## src/rtl/lsu_pkg.sv

```systemverilog
// Shared definitions for the load/store unit: RV32 size codes, memory
// opcodes, FSM state encoding and the request legality check.
package lsu_pkg;

    localparam logic [2:0] F3_B  = 3'b000;
    localparam logic [2:0] F3_H  = 3'b001;
    localparam logic [2:0] F3_W  = 3'b010;
    localparam logic [2:0] F3_BU = 3'b100;
    localparam logic [2:0] F3_HU = 3'b101;

    localparam logic [1:0] MEM_OP_LOAD  = 2'b00;
    localparam logic [1:0] MEM_OP_STORE = 2'b01;

    typedef enum logic [2:0] {
        ST_IDLE     = 3'd0,
        ST_ISSUE_RD = 3'd1,
        ST_WAIT_RD  = 3'd2,
        ST_ISSUE_WR = 3'd3,
        ST_WAIT_WR  = 3'd4,
        ST_RESP     = 3'd5
    } lsu_state_e;

    // High when the request can never reach memory: unknown size code,
    // unsigned size on a store, or an address not aligned to the size.
    function automatic logic req_illegal(input logic       is_store,
                                         input logic [2:0] f3,
                                         input logic [1:0] addr_lo);
        logic bad;
        bad = 1'b0;
        case (f3)
            F3_B:    bad = 1'b0;
            F3_H:    bad = addr_lo[0];
            F3_W:    bad = (addr_lo != 2'b00);
            F3_BU:   bad = is_store;
            F3_HU:   bad = is_store | addr_lo[0];
            default: bad = 1'b1;
        endcase
        return bad;
    endfunction

endpackage

```

## src/rtl/lsu_align.sv

```systemverilog
// Byte-lane handling for sub-word accesses: extracts and extends the
// addressed lane of a read word for loads, and merges store bytes into a
// read word for read-modify-write stores.
module lsu_align
    import lsu_pkg::*;
(
    input  logic [2:0]  funct3_i,
    input  logic [1:0]  addr_lo_i,
    input  logic [31:0] rdata_i,
    input  logic [15:0] store_data_i,
    output logic [31:0] load_data_o,
    output logic [31:0] merged_wdata_o
);

    logic [7:0]  lane_byte_s;
    logic [15:0] lane_half_s;

    // Select the addressed byte/half of the read word and extend it.
    always_comb begin
        lane_byte_s = 8'h00;
        lane_half_s = 16'h0000;
        load_data_o = 32'h0000_0000;
        case (addr_lo_i)
            2'b00:   lane_byte_s = rdata_i[7:0];
            2'b01:   lane_byte_s = rdata_i[15:8];
            2'b10:   lane_byte_s = rdata_i[23:16];
            2'b11:   lane_byte_s = rdata_i[31:24];
            default: lane_byte_s = 8'h00;
        endcase
        lane_half_s = addr_lo_i[1] ? rdata_i[31:16] : rdata_i[15:0];
        case (funct3_i)
            F3_B:    load_data_o = {{24{lane_byte_s[7]}}, lane_byte_s};
            F3_H:    load_data_o = {{16{lane_half_s[15]}}, lane_half_s};
            F3_W:    load_data_o = rdata_i;
            F3_BU:   load_data_o = {24'h00_0000, lane_byte_s};
            F3_HU:   load_data_o = {16'h0000, lane_half_s};
            default: load_data_o = 32'h0000_0000;
        endcase
    end

    // Overlay the low store byte/half onto the read word at the addressed lane.
    always_comb begin
        merged_wdata_o = rdata_i;
        case (funct3_i)
            F3_B: begin
                case (addr_lo_i)
                    2'b00:   merged_wdata_o[7:0]   = store_data_i[7:0];
                    2'b01:   merged_wdata_o[15:8]  = store_data_i[7:0];
                    2'b10:   merged_wdata_o[23:16] = store_data_i[7:0];
                    2'b11:   merged_wdata_o[31:24] = store_data_i[7:0];
                    default: merged_wdata_o = rdata_i;
                endcase
            end
            F3_H: begin
                if (addr_lo_i[1]) begin
                    merged_wdata_o[31:16] = store_data_i;
                end else begin
                    merged_wdata_o[15:0] = store_data_i;
                end
            end
            default: merged_wdata_o = rdata_i;
        endcase
    end

endmodule

```

## src/rtl/load_store_unit.sv

```systemverilog
// Initiator side of the data-memory load/store interface. One request at a
// time: legality check, optional read (loads and sub-word stores), optional
// write, response timeout, one-cycle done pulse. All outputs are registered.
module load_store_unit
    import lsu_pkg::*;
#(
    parameter int TIMEOUT = 16
) (
    input  logic        clk,
    input  logic        rst_n,
    input  logic        start,
    input  logic        is_store,
    input  logic [2:0]  funct3,
    input  logic [31:0] addr,
    input  logic [31:0] store_data,
    output logic        busy,
    output logic        done,
    output logic        err,
    output logic [31:0] load_data,
    output logic [31:0] mem_addr,
    output logic [31:0] mem_wdata,
    output logic        mem_load_store,
    output logic [1:0]  mem_op,
    input  logic [31:0] mem_rdata,
    input  logic        mem_done
);

    localparam int CW = $clog2(TIMEOUT + 1);
    localparam logic [CW-1:0] CNT_LAST = CW'(TIMEOUT - 1);

    lsu_state_e  state_q;
    logic [CW-1:0] cnt_q;
    logic        is_store_q;
    logic [2:0]  funct3_q;
    logic [1:0]  addr_lo_q;
    logic [15:0] store_data_q;
    logic        busy_q;
    logic        done_q;
    logic        err_q;
    logic [31:0] load_data_q;
    logic [31:0] mem_addr_q;
    logic [31:0] mem_wdata_q;
    logic        mem_load_store_q;
    logic [1:0]  mem_op_q;

    logic [31:0] ext_load_s;
    logic [31:0] merged_wdata_s;

    lsu_align u_align (
        .funct3_i       (funct3_q),
        .addr_lo_i      (addr_lo_q),
        .rdata_i        (mem_rdata),
        .store_data_i   (store_data_q),
        .load_data_o    (ext_load_s),
        .merged_wdata_o (merged_wdata_s)
    );

    // Request FSM with timeout counter and all registered outputs.
    always_ff @(posedge clk or negedge rst_n) begin
        if (!rst_n) begin
            state_q          <= ST_IDLE;
            cnt_q            <= '0;
            is_store_q       <= 1'b0;
            funct3_q         <= 3'b000;
            addr_lo_q        <= 2'b00;
            store_data_q     <= 16'h0000;
            busy_q           <= 1'b0;
            done_q           <= 1'b0;
            err_q            <= 1'b0;
            load_data_q      <= 32'h0000_0000;
            mem_addr_q       <= 32'h0000_0000;
            mem_wdata_q      <= 32'h0000_0000;
            mem_load_store_q <= 1'b0;
            mem_op_q         <= MEM_OP_LOAD;
        end else begin
            // Pulsed outputs default low; states below raise them for one cycle.
            mem_load_store_q <= 1'b0;
            done_q           <= 1'b0;
            err_q            <= 1'b0;
            case (state_q)
                ST_IDLE: begin
                    if (start) begin
                        is_store_q   <= is_store;
                        funct3_q     <= funct3;
                        addr_lo_q    <= addr[1:0];
                        store_data_q <= store_data[15:0];
                        mem_addr_q   <= {addr[31:2], 2'b00};
                        busy_q       <= 1'b1;
                        if (req_illegal(is_store, funct3, addr[1:0])) begin
                            state_q <= ST_RESP;
                            done_q  <= 1'b1;
                            err_q   <= 1'b1;
                        end else if (is_store && (funct3 == F3_W)) begin
                            state_q          <= ST_ISSUE_WR;
                            mem_wdata_q      <= store_data;
                            mem_load_store_q <= 1'b1;
                            mem_op_q         <= MEM_OP_STORE;
                        end else begin
                            state_q          <= ST_ISSUE_RD;
                            mem_load_store_q <= 1'b1;
                            mem_op_q         <= MEM_OP_LOAD;
                        end
                    end else begin
                        state_q <= ST_IDLE;
                    end
                end
                ST_ISSUE_RD: begin
                    state_q <= ST_WAIT_RD;
                    cnt_q   <= '0;
                end
                ST_ISSUE_WR: begin
                    state_q <= ST_WAIT_WR;
                    cnt_q   <= '0;
                end
                ST_WAIT_RD: begin
                    if (mem_done) begin
                        if (is_store_q) begin
                            // Sub-word store: write back the merged word.
                            mem_wdata_q      <= merged_wdata_s;
                            state_q          <= ST_ISSUE_WR;
                            mem_load_store_q <= 1'b1;
                            mem_op_q         <= MEM_OP_STORE;
                        end else begin
                            load_data_q <= ext_load_s;
                            state_q     <= ST_RESP;
                            done_q      <= 1'b1;
                        end
                    end else if (cnt_q == CNT_LAST) begin
                        state_q <= ST_RESP;
                        done_q  <= 1'b1;
                        err_q   <= 1'b1;
                    end else begin
                        cnt_q <= cnt_q + CW'(1);
                    end
                end
                ST_WAIT_WR: begin
                    if (mem_done) begin
                        state_q <= ST_RESP;
                        done_q  <= 1'b1;
                    end else if (cnt_q == CNT_LAST) begin
                        state_q <= ST_RESP;
                        done_q  <= 1'b1;
                        err_q   <= 1'b1;
                    end else begin
                        cnt_q <= cnt_q + CW'(1);
                    end
                end
                ST_RESP: begin
                    state_q <= ST_IDLE;
                    busy_q  <= 1'b0;
                end
                default: begin
                    state_q <= ST_IDLE;
                    busy_q  <= 1'b0;
                end
            endcase
        end
    end

    assign busy           = busy_q;
    assign done           = done_q;
    assign err            = err_q;
    assign load_data      = load_data_q;
    assign mem_addr       = mem_addr_q;
    assign mem_wdata      = mem_wdata_q;
    assign mem_load_store = mem_load_store_q;
    assign mem_op         = mem_op_q;

endmodule
```

## config.mk

```make
export PLATFORM = ihp-sg13g2
export DESIGN_NAME = load_store_unit
export DESIGN_NICKNAME = d
export VERILOG_FILES = /design/src/rtl/lsu_pkg.sv /design/src/rtl/lsu_align.sv /design/src/rtl/load_store_unit.sv
export SDC_FILE = /design/constraint.sdc
export NUM_CORES = 1
export LEC_CHECK = 0
export BUFFER_PORTS_ARGS = -buffer_cell sg13g2_buf_2
export CAP_MARGIN = 15
export CORE_MARGIN = 20
export CORE_UTILIZATION = 35
export CTS_CLUSTER_SIZE = 5
export DETAILED_ROUTE_END_ITERATION = 6
export HOLD_SLACK_MARGIN = 0.06
export PLACE_DENSITY = 0.68
export SKIP_LAST_GASP = 1
export SYNTH_ARGS = -nofsm -noshare
export SYNTH_HDL_FRONTEND = slang
export SYNTH_HIERARCHICAL = 1
export SYNTH_SLANG_ARGS = --single-unit
```

## constraint.sdc

```tcl
create_clock -name clk -period 4.08 [get_ports clk]
set_clock_uncertainty 0.2 [all_clocks]
set_input_delay 0.816 -clock clk [delete_from_list [all_inputs] [get_ports clk]]
set_output_delay 0.816 -clock clk [all_outputs]
set_load 0.005 [all_outputs]
```

==> run_results.csv <==
group,metric,value,unit
sta,finalCritPeriodShare,55.5,%
global_route,overflow,0,
power,vdd_drop_max,5.56,mV
global_route,grt.total_usage,7.43,%
die,start_util,36.0,%
worst_setup_path,crit_fanout,8,
power,clkPwrFrac,26.6,%
clocking,clock-root-buffer,"buf_8",
sta,finalSetupTns,0,ns
detailed_routing,drtPass1Iterations,5,
sta,worstMarginPinSlew,0.474,ns
logic_synthesis,netlist_area,0.0127,mm²
die,die_w,230,µm
layout,multi_input_area,0.00551,mm²
logic_synthesis,synth_area_leaders,"dfrbpq_1 (50%), mux2_1 (23%), mux2_2 (4.1%), nand2_1 (3.1%), nand3_1 (3.1%)",
status,violations,"max-fanout violations",
global_route,grt_pass1_vias,5665,
status,status,"finished with violations",
logic_synthesis,yosysTopAreaCell,"dfrbpq_1",
global_route,antenna_found_initial,0,
worst_setup_path,path_common_cell,"buf_2",
layout,area_delta_synth_final,23.9,%
worst_setup_path,cp_cell_sequence,"buf_2 -> nor4_2 -> nand4_1 -> a21oi_2 -> buf_2 -> buf_2 -> buf_1 -> mux2_1",
clocking,cts_buffers,49,
global_route,grt_max_degree,17,
placement,gp_congestion,0.596,
layout,design_area,0.0157,mm²
power,powerDensity,390,mW/mm²
sta,setup_viol,0,
clocking,clock_path_buffers,3,
detailed_routing,vias,5231,
flow_run,max_cap_violations,0,
worst_setup_path,cp-start-kind,"primary input",
sta,relSlewSlack,81.1,%
placement,hpwl,25000,µm
layout,drive_gt1_share,35.2,%
power,p_comb_share,28.1,%
clocking,tritoncts,"built",
detailed_routing,drcViolationCount,0,
worst_setup_path,slowest_delay,0.23,ns
die,dieHeight,230,µm
worst_hold_path,min_from,"busy",
worst_setup_path,cp_slowest_cell,"buf_1",
sta,fin_crit,2.26,ns
detailed_routing,drt_iter0_drc,245,
layout,seq_area,0.00632,mm²
sta,fmax,0.442,GHz
logic_synthesis,yosysWarnings,4,
die,rows,49,
placement,placed_cells,804,
power,cell_internal_pwr,4.66,mW
worst_setup_path,critPathCaptureType,"flip-flop",
sta,drv_slew,0,
logic_synthesis,synth_compound_area_share,4.10,%
sta,rsz0062_at_grt,"false",
detailed_routing,viasPerCell,6.13,
logic_synthesis,ys_ff_latch,129,
layout,nFillCells,2053,
global_route,grt_pass1_wl,43300,µm
die,dieArea,0.0531,mm²
worst_setup_path,crit_arrival,2.31,ns
worst_hold_path,hold_path.class,"flip-flop to flip-flop",
clocking,cts_max_level,5,
logic_synthesis,synth_comb_area_leader,"multiplexers",
worst_setup_path,timing.rr.start,"state_q[1]",
logic_synthesis,synth-simple-area-share,11.3,%
placement,postPlaceCellArea,0.0142,mm²
clocking,clkLatencyLatePin,0.37,ns
power,p_sw,1.46,mW
logic_synthesis,synth_ff_type,"dfrbpq_1",
detailed_routing,drt_wl_total,30200,µm
detailed_routing,wl_per_cell,35.4,µm
clocking,cts.sinks,129,
logic_synthesis,synth.distinct_cells,40,
clocking,ctsHoldBuffers,0,
logic_synthesis,synth.area.mux_share,27.8,%
logic_synthesis,synth_top_area_share,49.8,%
layout,antenna_cells,0,
layout,nNetsFinal,959,
power,leakage,1340,nW
sta,finalHoldViolCount,0,
die,num_io_pins,206,
die,core-area,0.0352,mm²
die,taps,0,
logic_synthesis,synth.avg_cell_area,21.9,µm²
logic_synthesis,yosysSeqAreaShare,49.8,%
sta,drv_fanout,1,
placement,numPortBuffers,202,
power,netSwitchingFraction,23.9,%
logic_synthesis,synth_xor_area_share,0.229,%
layout,instances_no_fill,854,
worst_setup_path,crit_path_start,"funct3[2]",
detailed_routing,ant_nets,0,
logic_synthesis,synthCells,579,
clocking,cts_resized,0,
worst_setup_path,critPathKind,"primary input to flip-flop",
clocking,post-cts-setup-buffers,0,
clocking,cts.clk_slew.worst_paths,0.02,ns
worst_setup_path,worstPathRequired,4.13,ns
power,pwr-share-seq,45.2,%
[final timing paths]
| path | to | slack, ns | depth (start not counted) |
|---|---|---|---|
| hold reg to reg | busy | 0.1 | 2 |
| setup reg to reg | mem_wdata[12] | 2.15 | 8 |
| setup / recovery | mem_wdata[12] | 1.82 | 8 |
| min in group asynchronous | mem_addr[7] | 0.66 | 2 |
| max in group asynchronous | store_data_q[2] | 2.44 | 4 |
| hold / removal | busy | 0.1 | 2 |
[power by group through the flow]
stage,Combinational (mW),Clock (mW),Sequential [mW]
floorplan,1.23,0,2.71
global placement,1.73,0,2.79
detailed placement,1.74,0,2.79
CTS,1.74,1.65,2.78
global route,1.88,1.71,2.83
finish,1.72,1.63,2.77
[stage by stage]
step	hold WS [ns]	total power, mW	worst slack [ns]	utilization, %
final	0.0983	6.12	1.82	44.7
after global routing	0.109	6.42	1.68	44.7
after CTS	0.102	6.17	1.82	44.7
after detailed placement	0.0942	4.53	1.43	40.4
after global placement	0.0876	4.51	1.51	40.4
after floorplan	0.0800	3.94	2.19	-
[flip-flops by register name (all words and copies together) (netlist names)]
| signal | flops |
|---|---|
| addr_lo_q | 2 |
| busy | 1 |
| cnt_q | 5 |
| done | 1 |
| err | 1 |
| funct3_q | 3 |
| is_store_q | 1 |
| load_data | 32 |
| mem_addr | 30 |
| mem_load_store | 1 |
| mem_op | 1 |
| mem_wdata | 32 |
| state_q | 3 |
| store_data_q | 16 |
[worst max-delay path: cells and delay by family]
kind / cells / cell delay (ns)
compound gates: 1 / 0.19
buf+inv: 4 / 0.67
mux: 1 / 0.21
simple gates: 2 / 0.42
[placed cells by master (no fill, tap or decap), types with 16 or more instances in the layout]
cell	synthesis	layout
buf_2	12	204
mux2_1	164	164
dfrbpq_1	129	129
buf_1	11	64
nand2_1	55	55
nand3_1	44	44
buf_8	9	33
mux2_2	26	26
a22oi_1	25	25
buf_16	7	16
[logic make-up (layout without fill, tap and decap cells)]
| logic type | count (synthesis) | count (layout) |
|---|---|---|
| muxes | 191 | 191 |
| other | 1 | 3 |
| xor gates and xnor gates | 2 | 2 |
| AOI/OAI and AO/OA | 47 | 47 |
| buffers and inverters | 52 | 325 |
| and+or+nand+nor | 157 | 157 |
| DFF | 129 | 129 |
[cell type report]
| class | count | area share, % |
|---|---|---|
| flip-flops and latches | 129 | 40.2 |
| inverters | 7 | 0.277 |
| repair buffers | 268 | 14.7 |
| clock inverters | 1 | 0.0346 |
| multi-input cells | 397 | 35.1 |
| clock buffers | 49 | 9.57 |
| tie cells | 3 | 0.138 |
[cell usage after synthesis, types with 3 or more instances]
library cell / count
nand2b_1: 12
dfrbpq_1: 129
buf_4: 6
mux2_2: 26
a21o_1: 6
inv_1: 6
nand3_1: 44
nor3_2: 4
or2_1: 3
o21ai_1: 9
a221oi_1: 3
nor2_1: 5
nand3b_1: 3
nor2_2: 3
buf_1: 11
nor2b_1: 6
mux2_1: 164
buf_16: 7
buf_8: 9
or2_2: 4
a22oi_1: 25
buf_2: 12
and2_1: 5
nand2_1: 55
[metal layers]
layer / routed length, µm / up-vias / GRT usage, % / part of all wire (%)
Metal5: 8 / - / 0 / 0.026
Metal4: 699 / 2 / 0 / 2.3
Metal1: - / 2720 / - / -
Metal3: 15400 / 112 / 13.5 / 51
Metal2: 14100 / 2397 / 16.4 / 47
No activity file was read; power rests on OpenSTA's default activity.
